File: config.mk
export PLATFORM = asap7
export DESIGN_NAME = skin_region_stats
export DESIGN_NICKNAME = d
export VERILOG_FILES = /design/src/rtl/skin_region_stats_pkg.sv /design/src/rtl/skin_region_stats_raster_counter.sv /design/src/rtl/skin_region_stats.sv
export SDC_FILE = /design/constraint.sdc
export NUM_CORES = 1
export LEC_CHECK = 0
export ABC_AREA = 1
export BUFFER_PORTS_ARGS = -buffer_cell BUFx2_ASAP7_75t_R
export CAP_MARGIN = 10
export CORE_MARGIN = 1
export CORE_UTILIZATION = 50
export CORNER = TC
export DETAILED_ROUTE_END_ITERATION = 6
export GPL_TIMING_DRIVEN = 0
export PLACE_DENSITY = 0.7
export SLEW_MARGIN = 0
export SYNTH_ARGS = -nofsm -noshare
export SYNTH_HDL_FRONTEND = slang
export SYNTH_SLANG_ARGS = --single-unit
File: constraint.sdc
# times in ps, capacitances in fF
create_clock -name clk -period 965 [get_ports clk]
set_input_delay 144.75 -clock clk [delete_from_list [all_inputs] [get_ports clk]]
set_output_delay 144.75 -clock clk [all_outputs]
set_load 3 [all_outputs]
File: src/rtl/skin_region_stats_pkg.sv
// Shared types for the skin region statistics stage: FSM state, default frame
// geometry and the bounding-box record.
package skin_stats_pkg;

  localparam int DEF_WIDTH  = 640;
  localparam int DEF_HEIGHT = 480;

  // Box fields are kept wide enough for any supported geometry; users slice.
  localparam int BOX_W = 16;

  typedef enum logic [0:0] {
    ACCUM  = 1'b0,
    REPORT = 1'b1
  } state_t;

  typedef struct packed {
    logic [BOX_W-1:0] x_min;
    logic [BOX_W-1:0] x_max;
    logic [BOX_W-1:0] y_min;
    logic [BOX_W-1:0] y_max;
  } bbox_t;

endpackage

File: src/rtl/skin_region_stats_raster_counter.sv
// Raster position tracker: x/y over a WIDTH x HEIGHT frame, advanced once per
// accepted pixel, with a flag marking the final pixel of the frame.
module raster_counter
  import skin_stats_pkg::*;
#(
  parameter int WIDTH  = DEF_WIDTH,
  parameter int HEIGHT = DEF_HEIGHT,
  parameter int XW     = 10,
  parameter int YW     = 9
) (
  input  logic          clk,
  input  logic          rst,
  input  logic          advance,
  output logic [XW-1:0] x,
  output logic [YW-1:0] y,
  output logic          last_pixel
);

  logic x_end;
  logic y_end;

  assign x_end      = (x == XW'(WIDTH - 1));
  assign y_end      = (y == YW'(HEIGHT - 1));
  assign last_pixel = x_end && y_end;

  always_ff @(posedge clk) begin
    if (rst) begin
      x <= '0;
      y <= '0;
    end else if (advance) begin
      if (x_end) begin
        x <= '0;
        y <= y_end ? '0 : y + YW'(1);
      end else begin
        x <= x + XW'(1);
      end
    end
  end

endmodule

File: src/rtl/skin_region_stats.sv
// Per-frame skin pixel count and bounding box from the skinScore stream.
// Optional SKIN_MASK_OUT_EN adds a registered per-pixel mask output.
module skin_region_stats
  import skin_stats_pkg::*;
#(
  parameter int WIDTH  = DEF_WIDTH,
  parameter int HEIGHT = DEF_HEIGHT,
  parameter int XW     = 10,
  parameter int YW     = 9,
  parameter int CW     = 19
) (
  input  logic          clk,
  input  logic          rst,
  input  logic          valid_in,
  input  logic [7:0]    skinScore,
  input  logic [7:0]    threshold,
  output logic          frame_done,
  output logic [CW-1:0] skin_count,
  output logic          bbox_valid,
  output logic [XW-1:0] x_min,
  output logic [XW-1:0] x_max,
  output logic [YW-1:0] y_min,
  output logic [YW-1:0] y_max
`ifdef SKIN_MASK_OUT_EN
  ,
  output logic          mask_valid,
  output logic          mask,
  output logic          mask_sof
`endif
);

  logic [XW-1:0] x;
  logic [YW-1:0] y;
  logic          last_pixel;
  logic          skin;
  state_t        state;

  logic [CW-1:0] acc_count, base_count, nxt_count;
  logic          acc_hit, base_hit, nxt_hit;
  bbox_t         acc_box, base_box, nxt_box;
  logic [BOX_W-1:0] px, py;

  raster_counter #(
    .WIDTH (WIDTH),
    .HEIGHT(HEIGHT),
    .XW    (XW),
    .YW    (YW)
  ) u_raster (
    .clk       (clk),
    .rst       (rst),
    .advance   (valid_in),
    .x         (x),
    .y         (y),
    .last_pixel(last_pixel)
  );

  assign skin = (skinScore >= threshold);
  assign px   = BOX_W'(x);
  assign py   = BOX_W'(y);

  // In REPORT the accumulators restart from zero so a pixel arriving in that
  // cycle lands in the new frame.
  always_comb begin
    base_count = (state == REPORT) ? '0 : acc_count;
    base_hit   = (state == REPORT) ? 1'b0 : acc_hit;
    base_box   = (state == REPORT) ? '0 : acc_box;
    nxt_count  = base_count;
    nxt_hit    = base_hit;
    nxt_box    = base_box;
    if (valid_in && skin) begin
      nxt_count = base_count + CW'(1);
      nxt_hit   = 1'b1;
      if (!base_hit) begin
        nxt_box = '{x_min: px, x_max: px, y_min: py, y_max: py};
      end else begin
        if (px < base_box.x_min) nxt_box.x_min = px;
        if (px > base_box.x_max) nxt_box.x_max = px;
        if (py < base_box.y_min) nxt_box.y_min = py;
        if (py > base_box.y_max) nxt_box.y_max = py;
      end
    end
  end

  always_ff @(posedge clk) begin
    if (rst) begin
      state      <= ACCUM;
      acc_count  <= '0;
      acc_hit    <= 1'b0;
      acc_box    <= '0;
      frame_done <= 1'b0;
      skin_count <= '0;
      bbox_valid <= 1'b0;
      x_min      <= '0;
      x_max      <= '0;
      y_min      <= '0;
      y_max      <= '0;
    end else begin
      state      <= (valid_in && last_pixel) ? REPORT : ACCUM;
      acc_count  <= nxt_count;
      acc_hit    <= nxt_hit;
      acc_box    <= nxt_box;
      frame_done <= (state == REPORT);
      if (state == REPORT) begin
        skin_count <= acc_count;
        bbox_valid <= acc_hit;
        x_min      <= acc_hit ? acc_box.x_min[XW-1:0] : '0;
        x_max      <= acc_hit ? acc_box.x_max[XW-1:0] : '0;
        y_min      <= acc_hit ? acc_box.y_min[YW-1:0] : '0;
        y_max      <= acc_hit ? acc_box.y_max[YW-1:0] : '0;
      end
    end
  end

`ifdef SKIN_MASK_OUT_EN
  always_ff @(posedge clk) begin
    if (rst) begin
      mask_valid <= 1'b0;
      mask       <= 1'b0;
      mask_sof   <= 1'b0;
    end else begin
      mask_valid <= valid_in;
      mask       <= valid_in && skin;
      mask_sof   <= valid_in && (x == '0) && (y == '0);
    end
  end
`endif

endmodule

==> flow_metrics.py, run 1 <==
metrics = {
    "outcome": {
        "status": "completed",
    },
    "timing": {
        "report.final.slew_viol_count": 0,
        "fin_ws_ps": 580,
        "tns_ps": 0,
        "hold_viol": 0,
        "worst_slew_pin_slew_ps": 91.2,
        "rsz0062_at_grt": "no",
        "max_freq_mhz": 2600,
        "fin_crit_sh_pct": 39.9,
        "post-route-min-period_ps": 385,
        "slew_headroom_pct": 71.5,
        "setup_viol": 0,
        "clock_skew_ps": 7.13,
    },
    "placement": {
        "place.gp.congestion": 0.561,
        "place_inst": 1263,
        "post-place-ws_ps": 529,
        "hpwl_um": 1950,
        "io_buffers": 75,
    },
    "synth": {
        "synth_compound_area_share_pct": 20.3,
        "synth.most_common_cell": "INVx1",
        "yosys-top-cells-area": "DFFHQNx1 36%, NOR2x1 8.2%, INVx1 7.0%",
        "seq_area_frac_synth_pct": 36.4,
        "ys.flop_type": "DFFHQNx1",
        "avgSynthCellArea_um2": 0.122,
        "synth-async-reset-ratio_pct": 0,
        "yosys.area.top_type": "DFFHQNx1",
        "yosysTopAreaCellShare_pct": 36.4,
        "synth.distinct_cells": 33,
        "synth_comb_area_leader": "simple AND/OR/NAND/NOR gates",
        "netlist_area_um2": 131,
        "syn_inst": 1070,
        "yosys_register_bits": 163,
        "synth_xor_area_share_pct": 2.45,
        "synth_fa_ha_area_share_pct": 0,
        "syn_nets": 1089,
        "synth-simple-area-share_pct": 29.0,
        "ys_top_cells_by_count": "208 x INVx1, 163 x DFFHQNx1, 122 x NOR2x1",
        "ys_warn_count": 1,
    },
    "routing": {
        "drt-pass1-iter-count": 3,
        "routed_wl_um": 2550,
        "final_antenna_net_count": 0,
        "drtIter0Drc": 125,
        "drt-wirelength-per-cell_um": 1.97,
        "remaining_drc_errors": 0,
        "vias": 8827,
        "via_per_inst": 6.83,
    },
    "clocking": {
        "clk_latency_ps": 88,
        "cts_hold_buf": 0,
        "clock_sinks": 163,
        "root_buffer": "BUFx4",
        "post_cts_resized": 0,
        "postCtsSetupBuffers": 0,
        "cts_made_buffers": 17,
        "cts_tree": "built",
        "clkTransAtPathRegs_ps": 17,
        "cts_htree_levels": 4,
        "clockBufferDepth": 2,
    },
    "floorplan": {
        "die_y_um": 18.2,
        "io_pins": 78,
        "core_um2": 256,
        "die_x_um": 18.2,
        "fp-row-count": 59,
        "initial_core_util_pct": 51.0,
        "fp.dieArea_um2": 330,
    },
    "global_route": {
        "grt_pass1_vias": 8197,
        "grt_max_degree": 17,
        "overflow": 0,
        "grt_util_all_layers_pct": 9.69,
        "grt_pass1_wl_um": 4050,
    },
    "final_layout": {
        "syn2layout_area_growth_pct": 10.8,
        "fin_cells": 1293,
        "antennaDiodeCount": 0,
        "nets": 1183,
        "drive_gt1_share_pct": 23.7,
        "fill_cells": 1391,
    },
    "worst_setup_path": {
        "worstPathRequired_ps": 1033,
        "arrival_ps": 453,
        "timing.critical_path.from_type": "flop",
        "critical_path_class": "flop to flop",
        "worstSetupEndpointType": "flop",
        "critPathMaxFanout": 10,
    },
    "worst_hold_path": {
        "hold_path_class": "flop to flop",
    },
    "pwr": {
        "power_density_nw_per_um2": 3150,
        "power_leakage_nw": 138,
        "ir_worst_vdd_v": 0.00124,
    },
    "run": {
        "maxCapViolCount": 0,
    },
}
[logic make-up (layout without fill, tap and decap cells)]
family,after synthesis,count (layout)
AOI/OAI and AO/OA,229,229
and+or+nand+nor,382,382
buffers and inverters,276,381
xor gates and xnor gates,20,20
DFF,163,163
[stage by stage]
stage               hold WS, ps  utilization (%)  instance area, µm²  power, mW
finish                     61.1             56.5                 145      0.457
global route               62.4             56.5                 145      0.467
CTS                        61.1             56.5                 145      0.459
global placement           60.7             54.4                 140      0.283
detailed placement         60.5             54.4                 140      0.284
floorplan                  59.2                -                 131      0.276
[cell type report]
| cell class | count | area, µm² | share of cell area (%) |
|---|---|---|---|
| buffer | 67 | 6.25 | 4.32 |
| clock buffer | 25 | 4.80 | 3.31 |
| clock inverter | 5 | 0.437 | 0.302 |
| inverter | 209 | 9.29 | 6.41 |
| multi-input combinational | 631 | 67.6 | 46.7 |
| sequential | 163 | 47.5 | 32.8 |
| tap | 118 | 3.44 | 2.38 |
| timing repair buffer | 75 | 5.47 | 3.78 |
[registers in the layout, summed over array words and instances, names as in the netlist]
signal	flops
state	1
x_max	10
skin_count	19
bbox_valid	1
y_max	9
y_min	9
acc_count	19
u_raster.x	10
acc_hit	1
frame_done	1
x_min	10
u_raster.y	9
acc_box	64
[critical path, cell delays in order (launching register included)]
cell and delay, ps:
DFFHQNx1 61, BUFx12f 27, BUFx4f 32, BUFx2 44, AND5x1 47, AND3x1 31, INVx1 13, AOI21x1 40
BUFx6f 36, OAI21x1 14, AOI21x1 13
[metal layers]
layer / global-route usage [%] / routed length (µm) / up-vias
M5: 1.76 / 47 / 0
M1: - / - / 3602
M4: 3.01 / 233 / 63
M3: 20.0 / 1260 / 373
M6: 0 / 0 / 0
M7: 0 / 0 / -
M2: 22.3 / 1010 / 4789
[cells in the final DEF (no fill, tap or decap), types with 20 or more instances in the layout]
cell	Yosys	layout
XOR2x2	20	20
NOR2x2	29	29
OR3x1	22	22
BUFx2	49	126
AO32x1	38	38
AND3x1	63	63
AO21x1	26	26
AOI21x1	45	45
AO22x1	22	22
INVx1	208	208
OAI21x1	69	69
NAND2x1	75	75
NOR2x1	122	122
AND2x2	21	21
DFFHQNx1	163	163
[power breakdown]
group | switching [mW] | leakage (nW) | internal, mW | total, mW
logic | 0.0415 | 95.0 | 0.0261 | 0.0677
clock network | 0.0757 | 7.59 | 0.104 | 0.180
registers | 0.00298 | 35.8 | 0.206 | 0.209
total | 0.120 | 138 | 0.336 | 0.457
[path summary, 6_finish.rpt]
kind / from / endpoint / slack, ps / depth (start not counted)
max: state$_SDFF_PP0_ / acc_box[24]$_SDFF_PP0_ / 580 / 10
min: acc_box[30]$_SDFF_PP0_ / acc_box[30]$_SDFF_PP0_ / 61 / 2
max reg2reg: state$_SDFF_PP0_ / acc_box[24]$_SDFF_PP0_ / 580 / 10
min reg2reg: acc_box[30]$_SDFF_PP0_ / acc_box[30]$_SDFF_PP0_ / 61 / 2
(Power assumes the default switching activity.)
==> run 2, diff against run 1 <==
--- a/config.mk
+++ b/config.mk
@@ -13,7 +13,7 @@
 export CORNER = TC
 export DETAILED_ROUTE_END_ITERATION = 6
 export GPL_TIMING_DRIVEN = 0
-export PLACE_DENSITY = 0.7
+export PLACE_DENSITY = 0.73
 export SLEW_MARGIN = 0
 export SYNTH_ARGS = -nofsm -noshare
 export SYNTH_HDL_FRONTEND = slang
==> constraint.sdc (replaced) <==
# times in ps, capacitances in fF
create_clock -name clk -period 320 [get_ports clk]
set_input_delay 48 -clock clk [delete_from_list [all_inputs] [get_ports clk]]
set_output_delay 48 -clock clk [all_outputs]
set_load 3 [all_outputs]
==> flow_metrics.py, run 2 (same netlist as run 1, synthesis figures left out) <==
metrics = {
    "worst_setup_path": {
        "r2r-start": "state$_SDFF_PP0_",
        "cp_top_family": "simple AND/OR/NAND/NOR gates",
        "critPathMaxFanout": 10,
        "arrival_ps": 425,
        "worstPathCellList": "BUFx12, INVx11, BUFx12f, NOR2x2, NAND2x1, NAND2x1, NOR2x1, NAND2x2, NOR2x2, NAND2x1, OAI21x1, AOI21x1, BUFx6f, OAI21x1, NOR2x2",
        "worstPathRequired_ps": 390,
        "worstSetupEndpointType": "flop",
        "critical_path_class": "flop to flop",
        "slowest_delay_ps": 55,
        "cpMaxStageDelayCell": "DFFHQNx1",
        "critPathLaunch": "state$_SDFF_PP0_",
        "timing.critical_path.from_type": "flop",
        "path_buf_inv": 4,
    },
    "routing": {
        "wirelength_m2_um": 1010,
        "wl_m3_um": 1390,
        "remaining_drc_errors": 0,
        "routed_wl_um": 2690,
        "final_antenna_net_count": 0,
        "vias": 9167,
        "drtIter0Drc": 182,
        "via_per_inst": 6.84,
        "m4_length_um": 236,
        "drt-pass1-iter-count": 4,
        "drt-wirelength-per-cell_um": 2.01,
    },
    "final_layout": {
        "final_area_um2": 155,
        "antennaDiodeCount": 0,
        "fin_cells": 1340,
        "reg_top3": "acc_box: 64 flops, acc_count: 19 flops, skin_count: 19 flops",
        "drive_gt1_share_pct": 29.8,
        "largest-register": "acc_box",
        "fill_cells": 1307,
        "final_cell_mix": "200 x INVx1, 163 x DFFHQNx1, 115 x BUFx2",
        "multi_input_area_um2": 70.0,
        "nets": 1228,
        "syn2layout_area_growth_pct": 18.8,
        "layout_commonest_cell": "INVx1",
        "largest_reg_flops": 64,
        "seq_area_um2": 47.5,
    },
    "global_route": {
        "grt-busiest-layer": "M2",
        "grt.m4_usage_pct": 2.28,
        "grt_pass1_wl_um": 4200,
        "grt_pass1_vias": 8452,
        "use_m3_pct": 21.2,
        "overflow": 0,
        "grt_max_degree": 17,
        "grt_util_all_layers_pct": 10.1,
        "grtUsagem2_pct": 23.3,
    },
    "floorplan": {
        "fp.dieArea_um2": 330,
        "die_x_um": 18.2,
        "io_pins": 78,
        "die_y_um": 18.2,
        "fp-row-count": 59,
        "core_um2": 256,
        "initial_core_util_pct": 51.0,
    },
    "outcome": {
        "violations": "setup timing",
        "status": "complete, but fails checks",
    },
    "timing": {
        "report.final.slew_viol_count": 0,
        "rsz0062_at_grt": "yes",
        "hold_viol": 0,
        "slew_headroom_pct": 72.5,
        "fin_crit_sh_pct": 111,
        "clock_skew_ps": 6.98,
        "worst_slew_pin_slew_ps": 88.1,
        "max_freq_mhz": 2820,
        "fin_ws_ps": -35.0,
        "post-route-min-period_ps": 355,
        "setup_viol": 58,
    },
    "clocking": {
        "clk_latency_ps": 87,
        "cts_tree": "built",
        "cts_made_buffers": 17,
        "clock_sinks": 163,
        "cts_hold_buf": 0,
        "root_buffer": "BUFx4",
        "clkTransAtPathRegs_ps": 18,
        "clockBufferDepth": 2,
        "cts_htree_levels": 4,
    },
    "placement": {
        "dpl_cell_area_um2": 140,
        "place_inst": 1263,
        "hpwl_um": 1990,
        "post-place-ws_ps": -45.5,
        "place.gp.congestion": 0.582,
        "io_buffers": 75,
    },
    "pwr": {
        "power_leakage_nw": 157,
        "total_power_mw": 1.48,
        "power_density_nw_per_um2": 9530,
        "ir_worst_vdd_v": 0.00524,
    },
    "run": {
        "maxCapViolCount": 0,
    },
    "worst_hold_path": {
        "min_from": "valid_in",
        "hold_path_class": "input pin to flop",
    },
}
## run 2: cell count changes in the layout (fill, tap and decap cells not counted), moves of 7 or more
cell	change
NOR2x2	+17
BUFx3	+32
AND2x4	+7
AND2x2	-7
BUFx2	-11
NAND2x1	-8
INVx2	+8
INVx1	-8
NAND2x2	+8
NOR2x1	-17
BUFx6f	+13
## run 2: worst register-to-register path: cells and delay by family (launching register included)
family / cells / stage delay (ps)
AO/OA/AOI/OAI: 3 / 55
flip-flops: 1 / 55
AND/OR/NAND/NOR: 8 / 134
buffers and inverters: 4 / 95
## run 2: stage by stage
step	setup TNS [ps]	hold slack, ps	util (%)
floorplan	-397	59.2	-
global placement	-2396	60.7	54.7
detailed placement	-2497	61.2	54.7
CTS	-1217	5.18	59.6
global route	-2234	5.08	60.5
finish	-1495	5.31	60.5
## run 2: worst paths after layout
kind,endpoint,slack [ps],cells after the start
worst max-delay path,acc_box[32]$_SDFF_PP0_,-35,15
worst min-delay path,u_raster.x[0]$_SDFFE_PP0P_,5,3
worst max register to register,acc_box[32]$_SDFF_PP0_,-35,15
worst min register to register,acc_box[31]$_SDFF_PP0_,61,2
## run 2: layout make-up
| cell class | instances | share of cell area, % |
|---|---|---|
| multi-input combinational | 631 | 45.1 |
| inverter | 209 | 6.06 |
| clock inverter | 10 | 1.50 |
| tap | 118 | 2.22 |
| timing repair buffer | 121 | 7.00 |
| buffer | 66 | 4.28 |
| clock buffer | 22 | 3.22 |
| sequential | 163 | 30.6 |
## run 2: power breakdown
part           switching (mW)  internal, mW
combinational           0.134        0.0990
clock                   0.264         0.352
sequential            0.00981         0.620
total                   0.408          1.07
## run 2: repair_timing
action | in CTS | in global routing
cloned | 5 | 1
pin swaps | 33 | 24
endpoints found under the setup margin | 109 | 105
gates resized for setup | 54 | 28
setup buffers | 29 | 11
## run 2: layer usage
| layer | part of all wire, % | up-vias |
|---|---|---|
| M6 | 0 | 0 |
| M5 | 2.0 | 0 |
| M1 | - | 3693 |
| M2 | 38 | 5005 |
| M3 | 52 | 413 |
| M7 | 0 | - |
| M4 | 8.8 | 56 |
==> run 3, diff against run 2 <==
--- a/config.mk
+++ b/config.mk
@@ -11,6 +11,7 @@
 export CORE_MARGIN = 1
 export CORE_UTILIZATION = 50
 export CORNER = TC
+export CTS_BUF_LIST = BUFx16f_ASAP7_75t_R
 export DETAILED_ROUTE_END_ITERATION = 6
 export GPL_TIMING_DRIVEN = 0
 export PLACE_DENSITY = 0.73
==> flow_metrics.py, run 3 (same netlist as run 1, synthesis figures left out) <==
metrics = {
    "outcome": {
        "status": "complete, but fails checks",
        "violations": "setup timing",
    },
    "global_route": {
        "grt_max_degree": 20,
        "grt_pass1_vias": 8452,
        "grt_util_all_layers_pct": 10.1,
        "grt-busiest-layer": "M2",
        "grt.m4_usage_pct": 2.12,
        "use_m3_pct": 21.5,
        "overflow": 0,
        "grtUsagem2_pct": 23.2,
        "grt_pass1_wl_um": 4210,
    },
    "floorplan": {
        "io_pins": 78,
        "die_y_um": 18.2,
        "core_um2": 256,
        "die_x_um": 18.2,
        "fp-row-count": 59,
        "initial_core_util_pct": 51.0,
        "fp.dieArea_um2": 330,
    },
    "final_layout": {
        "layout_commonest_cell": "INVx1",
        "final_util_pct": 61.1,
        "antennaDiodeCount": 0,
        "seq_area_um2": 47.5,
        "fin_cells": 1347,
        "fill_cells": 1294,
        "syn2layout_area_growth_pct": 19.8,
        "drive_gt1_share_pct": 30.2,
        "multi_input_area_um2": 69.7,
        "largest_reg_flops": 64,
        "reg_top3": "acc_box: 64 flops, acc_count: 19 flops, skin_count: 19 flops",
        "final_cell_mix": "201 x INVx1, 163 x DFFHQNx1, 115 x BUFx2",
        "largest-register": "acc_box",
        "nets": 1235,
    },
    "timing": {
        "rsz0062_at_grt": "yes",
        "hold_viol": 0,
        "fin_ws_ps": -41.8,
        "clock_skew_ps": 6.28,
        "timing.hold.ws_ps": 32.3,
        "fin_crit_sh_pct": 113,
        "max_freq_mhz": 2760,
        "slew_headroom_pct": 72.2,
        "worst_slew_pin_slew_ps": 88.9,
        "post-route-min-period_ps": 362,
        "setup_viol": 60,
        "report.final.slew_viol_count": 0,
    },
    "pwr": {
        "ir_worst_vdd_v": 0.00677,
        "p_comb_share_pct": 14.3,
        "power.share.clock_pct": 46.2,
        "seqPwrFrac_pct": 39.5,
        "power_leakage_nw": 159,
        "swShare_pct": 27.2,
        "switching_power_uw": 437,
        "power_density_nw_per_um2": 10300,
        "p_int_mw": 1.17,
        "total_power_mw": 1.61,
    },
    "worst_setup_path": {
        "r2r-start": "state$_SDFF_PP0_",
        "path_depth": 14,
        "critical_path_class": "flop to flop",
        "slowest_delay_ps": 52,
        "r2r_slack_ps": -42,
        "worstPathRequired_ps": 366,
        "worstSetupEndpointType": "flop",
        "path_buf_inv": 4,
        "cpMaxStageDelayCell": "DFFHQNx1",
        "arrival_ps": 407,
        "critPathLaunch": "state$_SDFF_PP0_",
        "timing.critical_path.from_type": "flop",
        "critPathMaxFanout": 9,
        "worstPathCellList": "BUFx12, INVx11, BUFx12f, NOR3x1, OAI21x1, NOR2x1, NAND2x1, NOR2x2, NAND2x1, OAI21x1, AOI21x1, BUFx6f, OAI21x1, NOR2x2",
        "rr_worst_depth": 14,
        "cpMostUsedCell": "OAI21x1",
        "cp_top_family": "simple AND/OR/NAND/NOR gates",
    },
    "placement": {
        "place.gp.congestion": 0.582,
        "io_buffers": 75,
        "place_inst": 1263,
        "hpwl_um": 1990,
    },
    "run": {
        "maxCapViolCount": 0,
    },
    "clocking": {
        "clk_latency_ps": 61,
        "clock_sinks": 163,
        "clkTransAtPathRegs_ps": 15,
        "cts_tree": "built",
        "cts_made_buffers": 17,
        "clockBufferDepth": 2,
        "cts_htree_levels": 4,
        "root_buffer": "BUFx16f",
    },
    "worst_hold_path": {
        "hold_path_class": "input pin to flop",
        "hold_depth": 3,
        "min_from": "valid_in",
    },
    "routing": {
        "routed_wl_um": 2740,
        "drtIter0Drc": 177,
        "remaining_drc_errors": 0,
        "drt-pass1-iter-count": 4,
        "vias": 9219,
        "via_per_inst": 6.84,
        "final_antenna_net_count": 0,
        "drt-wirelength-per-cell_um": 2.04,
    },
}
run 3: cell count changes in the layout (fill, tap and decap cells not counted), sizes merged:
cell  delta
INV      +2
BUF      +5
run 3: worst register-to-register path: cells and delay by family (launching register included):
| family | cells | stage delay, ps |
|---|---|---|
| simple gates | 6 | 111 |
| flops | 1 | 52 |
| compound gates | 4 | 84 |
| buf+inv | 4 | 101 |
run 3: metrics by stage:
stage | setup WS [ps] | area, µm² | TNS [ps]
detailed placement | -45.5 | 140 | -2497
global placement | -44.2 | 140 | -2396
floorplan | -17.9 | 131 | -397
finish | -41.8 | 157 | -1685
CTS | -36.1 | 153 | -1300
global route | -55.2 | 157 | -2396
run 3: what timing repair did:
item | CTS | global route
cloned | 6 | 2
endpoints found under the setup margin | 93 | 113
resized for setup | 31 | 33
setup buffers | 23 | 22
pin swaps | 28 | 34
hold buffers | 0 | 0
run 3: final cells by class:
cell class	count	area share, %
multi-input combinational	631	44.5
sequential	163	30.4
timing repair buffer	128	6.92
inverter	209	6.00
buffer	66	4.32
clock buffer	20	4.10
tap	118	2.20
clock inverter	12	1.56
run 3: power by group through the flow:
stage          sequential [mW]  combinational [mW]  clock (mW)
2_1_floorplan            0.651               0.182           0
3_3_place_gp             0.652               0.204           0
3_5_place_dp             0.652               0.206           0
4_1_cts                  0.636               0.220       0.745
5_1_grt                  0.635               0.239       0.765
6_report                 0.635               0.230       0.743
run 3: final timing paths:
kind / end
max: acc_box[36]$_SDFF_PP0_
min: u_raster.x[0]$_SDFFE_PP0P_
max reg2reg: acc_box[36]$_SDFF_PP0_
min reg2reg: acc_box[31]$_SDFF_PP0_
run 3: layer usage:
| layer | vias to the layer above | wire length, µm |
|---|---|---|
| M1 | 3707 | - |
| M2 | 5056 | 1030 |
| M3 | 404 | 1440 |
| M4 | 52 | 231 |
| M5 | 0 | 50 |
| M6 | 0 | 0 |
| M7 | - | 0 |
